--- src/rtl/ex_mem_pipe_buffer_if.sv ---
// EX -> MEM stage boundary bundle: the EX-side offer, the MEM-side head view,
// flush and occupancy. The buffer uses the slave view; the stage driving it
// uses the master view.
interface ex_mem_pipe_buffer_if #(
    parameter int DATA_W     = 32,
    parameter int REG_ADDR_W = 5,
    parameter int DEPTH      = 2
);
    localparam int CNT_W = $clog2(DEPTH + 1);

    logic                  flush;

    logic                  in_valid;
    logic                  in_ready;
    logic                  in_branch;
    logic                  in_mem_read;
    logic                  in_mem_write;
    logic                  in_reg_write;
    logic                  in_mem_to_reg;
    logic                  in_zero;
    logic [DATA_W-1:0]     in_store_data;
    logic [DATA_W-1:0]     in_alu_out;
    logic [DATA_W-1:0]     in_branch_target;
    logic [REG_ADDR_W-1:0] in_write_reg;

    logic                  out_valid;
    logic                  out_ready;
    logic                  out_branch;
    logic                  out_mem_read;
    logic                  out_mem_write;
    logic                  out_reg_write;
    logic                  out_mem_to_reg;
    logic                  out_zero;
    logic [DATA_W-1:0]     out_store_data;
    logic [DATA_W-1:0]     out_alu_out;
    logic [DATA_W-1:0]     out_branch_target;
    logic [REG_ADDR_W-1:0] out_write_reg;

    logic [CNT_W-1:0]      count;

    modport slave (
        input  flush, in_valid, in_branch, in_mem_read, in_mem_write,
               in_reg_write, in_mem_to_reg, in_zero, in_store_data,
               in_alu_out, in_branch_target, in_write_reg, out_ready,
        output in_ready, out_valid, out_branch, out_mem_read, out_mem_write,
               out_reg_write, out_mem_to_reg, out_zero, out_store_data,
               out_alu_out, out_branch_target, out_write_reg, count
    );

    modport master (
        output flush, in_valid, in_branch, in_mem_read, in_mem_write,
               in_reg_write, in_mem_to_reg, in_zero, in_store_data,
               in_alu_out, in_branch_target, in_write_reg, out_ready,
        input  in_ready, out_valid, out_branch, out_mem_read, out_mem_write,
               out_reg_write, out_mem_to_reg, out_zero, out_store_data,
               out_alu_out, out_branch_target, out_write_reg, count
    );
endinterface

--- src/rtl/ex_mem_pipe_buffer.sv ---
// EX -> MEM pipeline boundary implemented as a small in-order circular queue
// with valid/ready on both sides, so a stalled MEM stage back-pressures EX
// instead of dropping instructions. Control outputs are gated by out_valid so
// an empty queue looks like a bubble to MEM.
module ex_mem_pipe_buffer #(
    parameter int DATA_W     = 32,
    parameter int REG_ADDR_W = 5,
    parameter int DEPTH      = 2
) (
    input logic               clk,
    input logic               rst,
    ex_mem_pipe_buffer_if.slave bus
);
    localparam int CNT_W   = $clog2(DEPTH + 1);
    localparam int PTR_W   = (DEPTH > 1) ? $clog2(DEPTH) : 1;
    localparam int ENTRY_W = 6 + 3 * DATA_W + REG_ADDR_W;

    localparam logic [PTR_W-1:0] LAST_PTR = PTR_W'(DEPTH - 1);
    localparam logic [CNT_W-1:0] FULL_CNT = CNT_W'(DEPTH);
    localparam logic [CNT_W-1:0] ONE_CNT  = CNT_W'(1);

    logic [ENTRY_W-1:0] r_mem [DEPTH];
    logic [PTR_W-1:0]   r_wp;
    logic [PTR_W-1:0]   r_rp;
    logic [CNT_W-1:0]   r_count;

    logic [ENTRY_W-1:0] w_in_entry;
    logic [ENTRY_W-1:0] w_head;
    logic               w_in_ready;
    logic               w_out_valid;
    logic               w_push;
    logic               w_pop;
    logic [PTR_W-1:0]   w_wp_next;
    logic [PTR_W-1:0]   w_rp_next;

    logic                  w_h_branch;
    logic                  w_h_mem_read;
    logic                  w_h_mem_write;
    logic                  w_h_reg_write;
    logic                  w_h_mem_to_reg;
    logic                  w_h_zero;
    logic [DATA_W-1:0]     w_h_store_data;
    logic [DATA_W-1:0]     w_h_alu_out;
    logic [DATA_W-1:0]     w_h_branch_target;
    logic [REG_ADDR_W-1:0] w_h_write_reg;

    assign w_in_entry = {bus.in_branch, bus.in_mem_read, bus.in_mem_write,
                         bus.in_reg_write, bus.in_mem_to_reg, bus.in_zero,
                         bus.in_store_data, bus.in_alu_out,
                         bus.in_branch_target, bus.in_write_reg};

    // Readiness comes only from the registered occupancy, so a full queue
    // refuses an offer even on a cycle where MEM pops the head.
    assign w_in_ready  = (r_count < FULL_CNT);
    assign w_out_valid = (r_count != '0);
    assign w_push      = bus.in_valid & w_in_ready;
    assign w_pop       = w_out_valid & bus.out_ready;

    // Pointers wrap explicitly at DEPTH-1 so non-power-of-2 depths work.
    assign w_wp_next = (r_wp == LAST_PTR) ? '0 : r_wp + PTR_W'(1);
    assign w_rp_next = (r_rp == LAST_PTR) ? '0 : r_rp + PTR_W'(1);

    // Queue state: reset clears everything, flush only rewinds the pointers,
    // otherwise push/pop. Updates on the falling edge like the other stage
    // registers of the pipeline.
    always_ff @(negedge clk) begin
        if (rst) begin
            r_wp    <= '0;
            r_rp    <= '0;
            r_count <= '0;
            for (int i = 0; i < DEPTH; i++) begin
                r_mem[i] <= '0;
            end
        end else if (bus.flush) begin
            r_wp    <= '0;
            r_rp    <= '0;
            r_count <= '0;
        end else begin
            if (w_push) begin
                r_mem[r_wp] <= w_in_entry;
                r_wp        <= w_wp_next;
            end
            if (w_pop) begin
                r_rp <= w_rp_next;
            end
            if (w_push && !w_pop) begin
                r_count <= r_count + ONE_CNT;
            end else if (!w_push && w_pop) begin
                r_count <= r_count - ONE_CNT;
            end
        end
    end

    assign w_head = r_mem[r_rp];
    assign {w_h_branch, w_h_mem_read, w_h_mem_write, w_h_reg_write,
            w_h_mem_to_reg, w_h_zero, w_h_store_data, w_h_alu_out,
            w_h_branch_target, w_h_write_reg} = w_head;

    assign bus.in_ready          = w_in_ready;
    assign bus.out_valid         = w_out_valid;
    assign bus.count             = r_count;

    // Control bits are masked when empty so MEM sees a harmless bubble;
    // data fields simply show whatever the head slot last held.
    assign bus.out_branch        = w_h_branch     & w_out_valid;
    assign bus.out_mem_read      = w_h_mem_read   & w_out_valid;
    assign bus.out_mem_write     = w_h_mem_write  & w_out_valid;
    assign bus.out_reg_write     = w_h_reg_write  & w_out_valid;
    assign bus.out_mem_to_reg    = w_h_mem_to_reg & w_out_valid;
    assign bus.out_zero          = w_h_zero       & w_out_valid;
    assign bus.out_store_data    = w_h_store_data;
    assign bus.out_alu_out       = w_h_alu_out;
    assign bus.out_branch_target = w_h_branch_target;
    assign bus.out_write_reg     = w_h_write_reg;
endmodule
--- src/flat_wrapper.sv ---
// flat-port wrapper written by rule: the top's interface ports become plain ports
module ex_mem_pipe_buffer_flat 
#(
    parameter int DATA_W     = 32,
    parameter int REG_ADDR_W = 5,
    parameter int DEPTH      = 2
)
  (clk, rst, bus_flush, bus_in_valid, bus_in_branch, bus_in_mem_read, bus_in_mem_write, bus_in_reg_write, bus_in_mem_to_reg, bus_in_zero, bus_in_store_data, bus_in_alu_out, bus_in_branch_target, bus_in_write_reg, bus_out_ready, bus_in_ready, bus_out_valid, bus_out_branch, bus_out_mem_read, bus_out_mem_write, bus_out_reg_write, bus_out_mem_to_reg, bus_out_zero, bus_out_store_data, bus_out_alu_out, bus_out_branch_target, bus_out_write_reg, bus_count);
  ex_mem_pipe_buffer_if #(.DATA_W(DATA_W), .REG_ADDR_W(REG_ADDR_W), .DEPTH(DEPTH)) bus_i ();
  input logic clk;
  input logic rst;
  input wire logic [$bits(bus_i.flush)-1:0] bus_flush;
  input wire logic [$bits(bus_i.in_valid)-1:0] bus_in_valid;
  input wire logic [$bits(bus_i.in_branch)-1:0] bus_in_branch;
  input wire logic [$bits(bus_i.in_mem_read)-1:0] bus_in_mem_read;
  input wire logic [$bits(bus_i.in_mem_write)-1:0] bus_in_mem_write;
  input wire logic [$bits(bus_i.in_reg_write)-1:0] bus_in_reg_write;
  input wire logic [$bits(bus_i.in_mem_to_reg)-1:0] bus_in_mem_to_reg;
  input wire logic [$bits(bus_i.in_zero)-1:0] bus_in_zero;
  input wire logic [$bits(bus_i.in_store_data)-1:0] bus_in_store_data;
  input wire logic [$bits(bus_i.in_alu_out)-1:0] bus_in_alu_out;
  input wire logic [$bits(bus_i.in_branch_target)-1:0] bus_in_branch_target;
  input wire logic [$bits(bus_i.in_write_reg)-1:0] bus_in_write_reg;
  input wire logic [$bits(bus_i.out_ready)-1:0] bus_out_ready;
  output wire logic [$bits(bus_i.in_ready)-1:0] bus_in_ready;
  output wire logic [$bits(bus_i.out_valid)-1:0] bus_out_valid;
  output wire logic [$bits(bus_i.out_branch)-1:0] bus_out_branch;
  output wire logic [$bits(bus_i.out_mem_read)-1:0] bus_out_mem_read;
  output wire logic [$bits(bus_i.out_mem_write)-1:0] bus_out_mem_write;
  output wire logic [$bits(bus_i.out_reg_write)-1:0] bus_out_reg_write;
  output wire logic [$bits(bus_i.out_mem_to_reg)-1:0] bus_out_mem_to_reg;
  output wire logic [$bits(bus_i.out_zero)-1:0] bus_out_zero;
  output wire logic [$bits(bus_i.out_store_data)-1:0] bus_out_store_data;
  output wire logic [$bits(bus_i.out_alu_out)-1:0] bus_out_alu_out;
  output wire logic [$bits(bus_i.out_branch_target)-1:0] bus_out_branch_target;
  output wire logic [$bits(bus_i.out_write_reg)-1:0] bus_out_write_reg;
  output wire logic [$bits(bus_i.count)-1:0] bus_count;
  assign bus_i.flush = bus_flush;
  assign bus_i.in_valid = bus_in_valid;
  assign bus_i.in_branch = bus_in_branch;
  assign bus_i.in_mem_read = bus_in_mem_read;
  assign bus_i.in_mem_write = bus_in_mem_write;
  assign bus_i.in_reg_write = bus_in_reg_write;
  assign bus_i.in_mem_to_reg = bus_in_mem_to_reg;
  assign bus_i.in_zero = bus_in_zero;
  assign bus_i.in_store_data = bus_in_store_data;
  assign bus_i.in_alu_out = bus_in_alu_out;
  assign bus_i.in_branch_target = bus_in_branch_target;
  assign bus_i.in_write_reg = bus_in_write_reg;
  assign bus_i.out_ready = bus_out_ready;
  assign bus_in_ready = bus_i.in_ready;
  assign bus_out_valid = bus_i.out_valid;
  assign bus_out_branch = bus_i.out_branch;
  assign bus_out_mem_read = bus_i.out_mem_read;
  assign bus_out_mem_write = bus_i.out_mem_write;
  assign bus_out_reg_write = bus_i.out_reg_write;
  assign bus_out_mem_to_reg = bus_i.out_mem_to_reg;
  assign bus_out_zero = bus_i.out_zero;
  assign bus_out_store_data = bus_i.out_store_data;
  assign bus_out_alu_out = bus_i.out_alu_out;
  assign bus_out_branch_target = bus_i.out_branch_target;
  assign bus_out_write_reg = bus_i.out_write_reg;
  assign bus_count = bus_i.count;
  ex_mem_pipe_buffer #(.DATA_W(DATA_W), .REG_ADDR_W(REG_ADDR_W), .DEPTH(DEPTH)) u_core (.clk(clk), .rst(rst), .bus(bus_i));
endmodule
--- config.mk ---
export PLATFORM = ihp-sg13g2
export DESIGN_NAME = ex_mem_pipe_buffer_flat
export DESIGN_NICKNAME = d
export VERILOG_FILES = /design/src/rtl/ex_mem_pipe_buffer_if.sv /design/src/rtl/ex_mem_pipe_buffer.sv /design/src/flat_wrapper.sv
export SDC_FILE = /design/constraint.sdc
export NUM_CORES = 1
export LEC_CHECK = 0
export BUFFER_PORTS_ARGS = -buffer_cell sg13g2_buf_2
export CAP_MARGIN = 40
export CORE_MARGIN = 20
export CORE_UTILIZATION = 50
export DETAILED_ROUTE_END_ITERATION = 16
export PLACE_DENSITY = 0.83
export SLEW_MARGIN = 10
export SYNTH_ARGS = -nofsm -noshare
export SYNTH_HDL_FRONTEND = slang
export SYNTH_SLANG_ARGS = --single-unit
--- constraint.sdc ---
create_clock -name clk -period 1 [get_ports clk]
set_input_delay 0 -clock clk [delete_from_list [all_inputs] [get_ports clk]]
set_output_delay 0 -clock clk [all_outputs]
set_load 0.01 [all_outputs]
==> run metrics, run 1 <==
violations in the final reports=setup timing; endpoint of the worst-slack reg-to-reg timing path=u_core.r_mem[0][53]; Overall Global Routing Usage=9.695%; leading cell types by total area after synthesis=sg13g2_dfrbpq_1 55%, sg13g2_mux2_1 29%, sg13g2_nor2b_1 10%, sg13g2_buf_4 1.4%, sg13g2_buf_1 1.3%; RSZ-0062 raised after global routing=true; share of layout cells above drive strength 1=23.18%; result of the run=finished, violations left; start of the worst register-to-register path=u_core.bus.count[1]; number of buffers created by CTS=33; setup skew after layout=26.49 ps; critical path peak fanout=8; maximum number of pins on one net before global-route repair=9; first-pass GRT wire length=64680 um; top library cells by usage in the layout, fill and taps aside=316 x sg13g2_mux2_1, 235 x sg13g2_buf_2, 220 x sg13g2_inv_1; number of remaining DRC errors=0; Ys Warns=1; worst hold-check path type=input pin to register; cell depth of the worst flop-to-flop path=10; Leakage Power=0.8548 uW; Metal4 WL post-DR=1272 um; Top Ports=223; type of element capturing the critical path=output pin; antenna diode instance count=0; via count=between 8000 and 9000; total core area=38030 sq um; max-capacitance violation count=0; Metal3 WL=approximately 17000 um; Hold Path Depth=2; post-synthesis cell type with the largest combined area=sg13g2_dfrbpq_1; Routed WL per cell=27.30 um; Row Count=51; gpl congestion=0.5660; hold endpoint=u_core.r_mem[0][58]; vias per std cell=5.069; total number of nets in the final design=about 1800; clock sinks=219; Final Hold Viols=0; endpoint arrival time on the critical path=1620 ps; length of routed wiring on Metal2=26780 um; clock-pin slew of the registers on the worst-case setup and hold paths=40 ps; Top Layer Used=Metal4; worst setup path category=register to output pin; number of levels in the clock H-tree=2; flop-to-flop setup slack=-360 ps; synthesis-to-finish area growth=48.79%; Port Buffers=approximately 220; horizontal die dimension=approximately 240 um; portion of the post-synthesis area used by sequential elements=54.86%; Final setup viols=325; post-detailed-placement cell area=24040 sq um; final std cell area, no fill=about 29000 sq um; Taps Inserted=0; Worst slew margin=93.17%; clock tree from TritonCTS=built; max-fanout violation count=0; Syn Inst Count=about 850; via count of the first global-routing pass=roughly 8900; Starting Density=51.42%; summed instance area of the synthesized netlist=19560 sq um; final cell utilization of the core=roughly three quarters; number of distinct standard cells referenced by the synthesized netlist=21; HPWL after DPL=29960 um; clock network latency to the later pin of the worst-skew pair=roughly 350 ps; flop and latch count out of synthesis=between 200 and 250; final number of max-transition violations=0; drt pass-1 iters=4; post-synth top area share=54.86%; power density over the cells=around 800 nW/um^2; Post-Route WL=44880 um; die footprint=56530 sq um; most common library cell in the layout ignoring fill and taps=sg13g2_mux2_1; hold wc startpoint=bus_in_alu_out[21]; violation count after the first detailed-routing iteration=398; final worst slack=-617.2 ps; Die Y-Extent=237.8 um; Worst IR Drop VDD=roughly 0.015 V; clock root buffer master=sg13g2_buf_8; CP startpoint kind=register; post-route ant nets=0; antenna violations before repair=0; Critical Path RT=1000 ps; transition time of the tightest slew-check pin=171.3 ps; per-instance average area after synthesis=roughly 23 sq um; Overflow after GRT=0; buffers from clock root to sink, at most=3
[layer usage]
metal	track usage [%]	up-vias
Metal5	0	-
Metal2	26.19	3728
Metal1	-	4447
Metal3	13.80	158
Metal4	0.1753	0
[cell families after synthesis]
| logic type | count (synthesis) | synth area share (%) |
|---|---|---|
| multiplexers | 316 | 29.32 |
| AND/OR/NAND/NOR | 238 | 10.99 |
| flip-flops | 219 | 54.86 |
| buffers and inverters | 67 | 4.166 |
| AO/OA/AOI/OAI | 10 | 0.4730 |
| XOR/XNOR | 2 | 0.1485 |
| other | 1 | 0.03711 |
[flip-flops by register name, indices dropped and copies added (netlist names), named ones only]
register and count:
u_core.bus.count 2, u_core.r_mem 214, u_core.r_rp 1, u_core.r_wp 1
[critical path, stage by stage (launching register included)]
cell             delay, ps
sg13g2_dfrbpq_2        250
sg13g2_buf_8           120
sg13g2_buf_16           80
sg13g2_nand2b_1        100
sg13g2_a21oi_2         110
sg13g2_buf_2           110
[layout make-up]
type,instances,area [sq um]
clock buffers,34,1433
clock inverters,219,1192
fillers,1378,8934
inverters,3,41.73
multi-input cells,566,8061
flip-flops and latches,219,10730
tie cells,219,1589
repair buffers,384,6046
[Yosys cell counts]
library cell	count
sg13g2_tiehi	1
sg13g2_dfrbpq_1	219
sg13g2_or3_1	1
sg13g2_nor2b_1	216
sg13g2_buf_2	1
sg13g2_xor2_1	1
sg13g2_buf_16	3
sg13g2_inv_1	4
sg13g2_buf_4	19
sg13g2_nand2b_1	8
sg13g2_a21oi_1	7
sg13g2_buf_8	5
sg13g2_nand2_1	6
sg13g2_xnor2_1	1
sg13g2_buf_1	35
sg13g2_a22oi_1	1
sg13g2_nor2_1	5
sg13g2_or2_1	1
sg13g2_nor3_2	1
sg13g2_o21ai_1	2
sg13g2_mux2_1	316
[per-stage QoR]
| step | instances | setup WS (ps) | power, uW | setup TNS, ps | hold WS, ps |
|---|---|---|---|---|---|
| 2_1_floorplan | 1071 | -400.6 | 14190 | -88870 | 323.5 |
| 3_3_place_gp | 1360 | -508.3 | 14690 | -130290 | 348.2 |
| 3_5_place_dp | 1363 | -725.6 | 14720 | -136360 | 358.5 |
| 4_1_cts | 1639 | -599.3 | 22940 | -98070 | 344.4 |
| 5_1_grt | 1644 | -678.8 | 24120 | -142940 | 331.5 |
| 6_report | 1644 | -617.2 | 23260 | -126900 | 354.2 |
[power by group]
part / internal, uW / total, uW / switching (uW)
sequential: 12200 / 12300 / 98.1
clock: 5260 / 9290 / 4030
combinational: 944 / 1630 / 681
[how the worst max path moves through the flow]
| stage | from | endpoint | slack (ps) | cells after the start |
|---|---|---|---|---|
| detailed placement | rst | u_core.r_mem[0][42] | -730 | 7 |
| finish | register | bus_out_mem_read | -620 | 5 |
| global placement | rst | u_core.r_mem[0][11] | -510 | 6 |
| floorplan | rst | u_core.r_mem[1][35] | -400 | 8 |
| CTS | register | bus_out_branch_target[23] | -600 | 4 |
| global route | register | bus_out_mem_read | -680 | 5 |
[timing repair]
action                     CTS  global route
setup endpoints to repair  325           325
gates resized for setup    115            92
pin swaps                    4             6
hold buffers                 0             0
setup buffers               25            14
hold endpoints to repair     0             0
No activity file was read; power rests on OpenSTA's default activity.
==> run 2: changes to the inputs <==
BUFFER_PORTS_ARGS = -buffer_cell sg13g2_buf_4   (was -buffer_cell sg13g2_buf_2)
CORE_UTILIZATION = 45   (was 50)
PLACE_DENSITY = 0.76   (was 0.83)
==> run 2 against run 1 <==
Compared with the run above:
- the flow still finishes with violations (setup timing)
- cell area rose by 2.3%
- count of clock-buffer cells in the layout did not move
- register-to-register slack better by 130 ps
- utilization is 6.3 points lower
- sequential power barely moved
- die area grew 9.2%
- critical path type unchanged
- largest cell class unchanged
- power decreased by 0.19%
==> run metrics, run 2 (same netlist as run 1, synthesis figures left out) <==
Hold Path Depth=2; antenna diode instance count=0; Final setup viols=327; Leakage Power=around 1.1 uW; violations in the final reports=setup timing; critical path peak fanout=8; top library cells by usage in the layout, fill and taps aside=315 x sg13g2_mux2_1, 221 x sg13g2_inv_1, 219 x sg13g2_tiehi; antenna violations before repair=0; Overall Global Routing Usage=8.661%; worst hold margin=346.1 ps; cell depth of the worst flop-to-flop path=11; Taps Inserted=0; endpoint arrival time on the critical path=1590 ps; Worst slew margin=between 90% and 100%; Top Ports=around 220; clock tree from TritonCTS=built; Max stage delay cell, worst path=sg13g2_dfrbpq_2; most repeated library cell on the critical path=sg13g2_buf_8; final sum of negative setup slack=-85390 ps; max-capacitance violation count=0; die footprint=slightly above 60000 sq um; transition time of the tightest slew-check pin=175.7 ps; synthesis-to-finish area growth=52.27%; share of layout cells above drive strength 1=23.24%; Starting Density=46.10%; vias per std cell=slightly below 5; number of remaining DRC errors=0; total core area=42420 sq um; worst hold-check path type=register to register; Layout fillers=about 1800; RSZ-0062 raised after global routing=true; drt pass-1 iters=4; power density over the cells=779.7 nW/um^2; number of levels in the clock H-tree=2; most common library cell in the layout ignoring fill and taps=sg13g2_mux2_1; Row Count=54; post-route ant nets=0; Final Hold Viols=0; Die Y-Extent=248.5 um; max-fanout violation count=0; final number of max-transition violations=0; gpl congestion=0.5362; Routed WL per cell=roughly 25 um; result of the run=finished, violations left; Critical Path RT=1000 ps; buffers from clock root to sink, at most=3; flip-flop count of the largest register after layout=214; type of element capturing the critical path=output pin; via count of the first global-routing pass=8762; total power=about 23000 uW; Reg with most FFs=u_core.r_mem; HPWL after DPL=29910 um; Post-Route WL=40790 um; via count=7944; total number of nets in the final design=1748; clock-pin slew of the registers on the worst-case setup and hold paths=30 ps; Port Buffers=approximately 220; final worst slack=-591.8 ps; horizontal die dimension=248.5 um; number of buffers created by CTS=33; Overflow after GRT=0; worst setup path category=register to output pin; first-pass GRT wire length=62690 um; CP startpoint kind=register; Max stage delay on crit path=around 220 ps; violation count after the first detailed-routing iteration=339; setup skew after layout=13.95 ps; clock root buffer master=sg13g2_buf_8; Worst IR Drop VDD=0.01551 V; maximum number of pins on one net before global-route repair=9; clock sinks=~220; clock network latency to the later pin of the worst-skew pair=340 ps; worst-path cell chain=buf_8 -> buf_16 -> buf_8 -> mux2_2 -> buf_8
-- run 2: cell count changes in the layout (fill, tap and decap cells not counted), sizes merged --
cell  previous run  this run
buf            418       409
-- run 2: metrics by stage --
| step | instance area, sq um | util [%] | worst slack (ps) | std cells |
|---|---|---|---|---|
| floorplan | 21810 | - | -400.6 | 1071 |
| global placement | 25380 | 59.82 | -475.6 | 1353 |
| detailed placement | 25380 | 59.82 | -489.0 | 1353 |
| CTS | 29430 | 69.37 | -610.5 | 1624 |
| global route | 29780 | 70.19 | -666.8 | 1635 |
| finish | 29780 | 70.19 | -591.8 | 1635 |
-- run 2: routing by layer --
layer	track usage (%)	wire length, um	vias to the layer above
Metal2	22.34	23270	3476
Metal1	-	-	4422
Metal3	13.29	17270	46
Metal5	0	0	-
Metal4	0	246	0
-- run 2: timing repair --
item	CTS	global route
cloned	0	0
setup buffers	19	11
resized for setup	108	25
hold endpoints to repair	0	0
hold buffers	0	0
pin swaps	1	1
endpoints found under the setup margin	322	327
-- run 2: critical path, delay by kind of cell (launching register included) --
kind	cells	cell delay, ps
flip-flops	1	220
buffers and inverters	4	350
multiplexers	1	190
-- run 2: cell type report --
cell class / instances / area, sq um / area share [%]
clock buffers: 34 / 1433 / 4.814
clock inverters: 219 / 1192 / 4.003
inverters: 3 / 18.14 / 0.06093
multi-input cells: 566 / 8056 / 27.05
flip-flops and latches: 219 / 10730 / 36.05
tie cells: 219 / 1589 / 5.338
repair buffers: 375 / 6755 / 22.68
-- run 2: path summary, 6_finish.rpt --
kind                        from  slack [ps]                  end
max                     register        -590  bus_out_alu_out[10]
min                  u_core.r_rp         350             register
max reg2reg  u_core.bus.count[1]        -230  u_core.bus.count[0]
min reg2reg          u_core.r_rp         350             register
-- run 2: power by group --
| group | total, uW | switching [uW] | internal (uW) |
|---|---|---|---|
| Sequential | 12300 | 90.7 | 12300 |
| Clock | 9120 | 3870 | 5250 |
| Combinational | 1750 | 651 | 1100 |
| Total | 23200 | 4610 | 18600 |
==> run 3: changes to the inputs <==
CORE_UTILIZATION = 51   (was 45)
PLACE_DENSITY = 0.84   (was 0.76)
==> run 3 against run 2 <==
Compared with the run above:
- the run still ends with setup timing unresolved
- clock power increased by 0.7%
- via count increased by 1.3%
- cell area increased by 1.1%
- routed wire length grew 6.3%
- sequential share of layout area decreased by 0.41 points
- combinational power grew 3%
- largest cell class unchanged
- highest routed layer unchanged
==> run metrics, run 3 (same netlist as run 1, synthesis figures left out) <==
Leakage Power=0.8010 uW; clock network fraction of total power=39.4%; most common library cell in the layout ignoring fill and taps=sg13g2_mux2_1; via count=8048; drt pass-1 iters=4; Post-Route WL=between 40000 and 50000 um; Net Switching=4696 uW; post-route ant nets=0; clock tree from TritonCTS=built; Reg with most FFs=u_core.r_mem; Row Count=51; total core area=37660 sq um; max-fanout violation count=0; result of the run=finished, violations left; total number of nets in the final design=1750; violations in the final reports=setup timing; worst hold margin=353.9 ps; violation count after the first detailed-routing iteration=328; RSZ-0062 raised after global routing=true; endpoint arrival time on the critical path=1570 ps; synthesis-to-finish area growth=53.98%; number of remaining DRC errors=0; Overall Global Routing Usage=9.939%; clock network latency to the later pin of the worst-skew pair=between 300 and 400 ps; Worst IR Drop VDD=0.01551 V; gpl congestion=0.5451; Starting Density=51.92%; number of buffers created by CTS=33; flip-flop count of the largest register after layout=214; proportion of power drawn by combinational gates=~7.7%; Top Ports=223; via count of the first global-routing pass=8887; final sum of negative setup slack=-94760 ps; total power=23330 uW; HPWL after DPL=29910 um; critical path peak fanout=8; Port Buffers=222; die footprint=roughly 56000 sq um; Final Hold Viols=0; max-capacitance violation count=0; top library cells by usage in the layout, fill and taps aside=314 x sg13g2_mux2_1, 220 x sg13g2_inv_1, 219 x sg13g2_tiehi; final number of max-transition violations=0; Taps Inserted=0; transition time of the tightest slew-check pin=175.2 ps; cell internal pwr=18630 uW; antenna violations before repair=0; clock-pin slew of the registers on the worst-case setup and hold paths=approximately 50 ps; number of levels in the clock H-tree=2; vias per std cell=4.916; share of layout cells above drive strength 1=22.66%; worst setup path category=register to output pin; share of power burned in registers=52.9%; Overflow after GRT=0; clock sinks=219; CP startpoint kind=register; first-pass GRT wire length=approximately 64000 um; start of the worst register-to-register path=u_core.bus.count[1]; clock root buffer master=sg13g2_buf_8; setup skew after layout=20.58 ps; Die Y-Extent=235.8 um; antenna diode instance count=0; Final setup viols=325; hold wc startpoint=bus_in_branch_target[19]; horizontal die dimension=235.8 um; number of buffers inserted for hold repair after clock tree synthesis=0; worst hold-check path type=input pin to register; Critical Path RT=1000 ps; switching share of power=20.13%; Routed WL per cell=between 20 and 30 um; type of element capturing the critical path=output pin; power density over the cells=around 770 nW/um^2; buffers from clock root to sink, at most=3; Worst slew margin=93.01%; maximum number of pins on one net before global-route repair=9; final worst slack=-565.7 ps
[run 3: final timing paths]
path / end / slack [ps] / depth (start not counted)
setup / recovery: bus_out_store_data[30] / -570 / 5
hold / removal: u_core.r_mem[0][24] / 350 / 2
setup reg to reg: u_core.r_mem[1][72] / -220 / 8
hold reg to reg: u_core.r_mem[1][75] / 380 / 2
[run 3: layout make-up]
class,count,area (sq um)
Clock inverter,219,1192
Fill cell,1276,7550
Inverter,3,34.47
Tie cell,219,1589
Multi-Input combinational cell,566,8054
Sequential cell,219,10730
Timing Repair Buffer,377,7076
Clock buffer,34,1433
[run 3: power groups by stage]
stage | combinational (uW) | clock [uW] | sequential, uW
final | 1800 | 9180 | 12300
after global routing | 1930 | 9910 | 12300
after CTS | 1740 | 9030 | 12300
after detailed placement | 1550 | 938 | 12400
after global placement | 1530 | 938 | 12400
after floorplan | 852 | 938 | 12400
[run 3: routing by layer]
metal	routed length (um)	share of wire (%)	track usage, %	vias up
Metal5	0	0	0	-
Metal4	424	0.98	0.08686	0
Metal3	16950	39	14.34	77
Metal2	25970	60	26.70	3531
Metal1	-	-	-	4440
[run 3: critical path, stage by stage (launching register included)]
cell and delay (ps):
sg13g2_dfrbpq_2 210, sg13g2_buf_16 100, sg13g2_buf_16 80, sg13g2_buf_1 80, sg13g2_mux2_1 180, sg13g2_buf_4 90
[run 3: repair_timing]
action	CTS	global route
pin swaps	4	4
setup endpoints to repair	325	330
resized for setup	129	56
setup buffers	34	14
[run 3: per-stage QoR]
stage                     cell area, sq um  cells  utilization [%]  setup slack, ps
after detailed placement             25150   1356            66.79            -1027
after floorplan                      21810   1071                -           -400.6
after global routing                 30110   1637            79.95           -621.2
after CTS                            29550   1640            78.47           -589.6
final                                30110   1637            79.95           -565.7
after global placement               25130   1352            66.71           -490.2
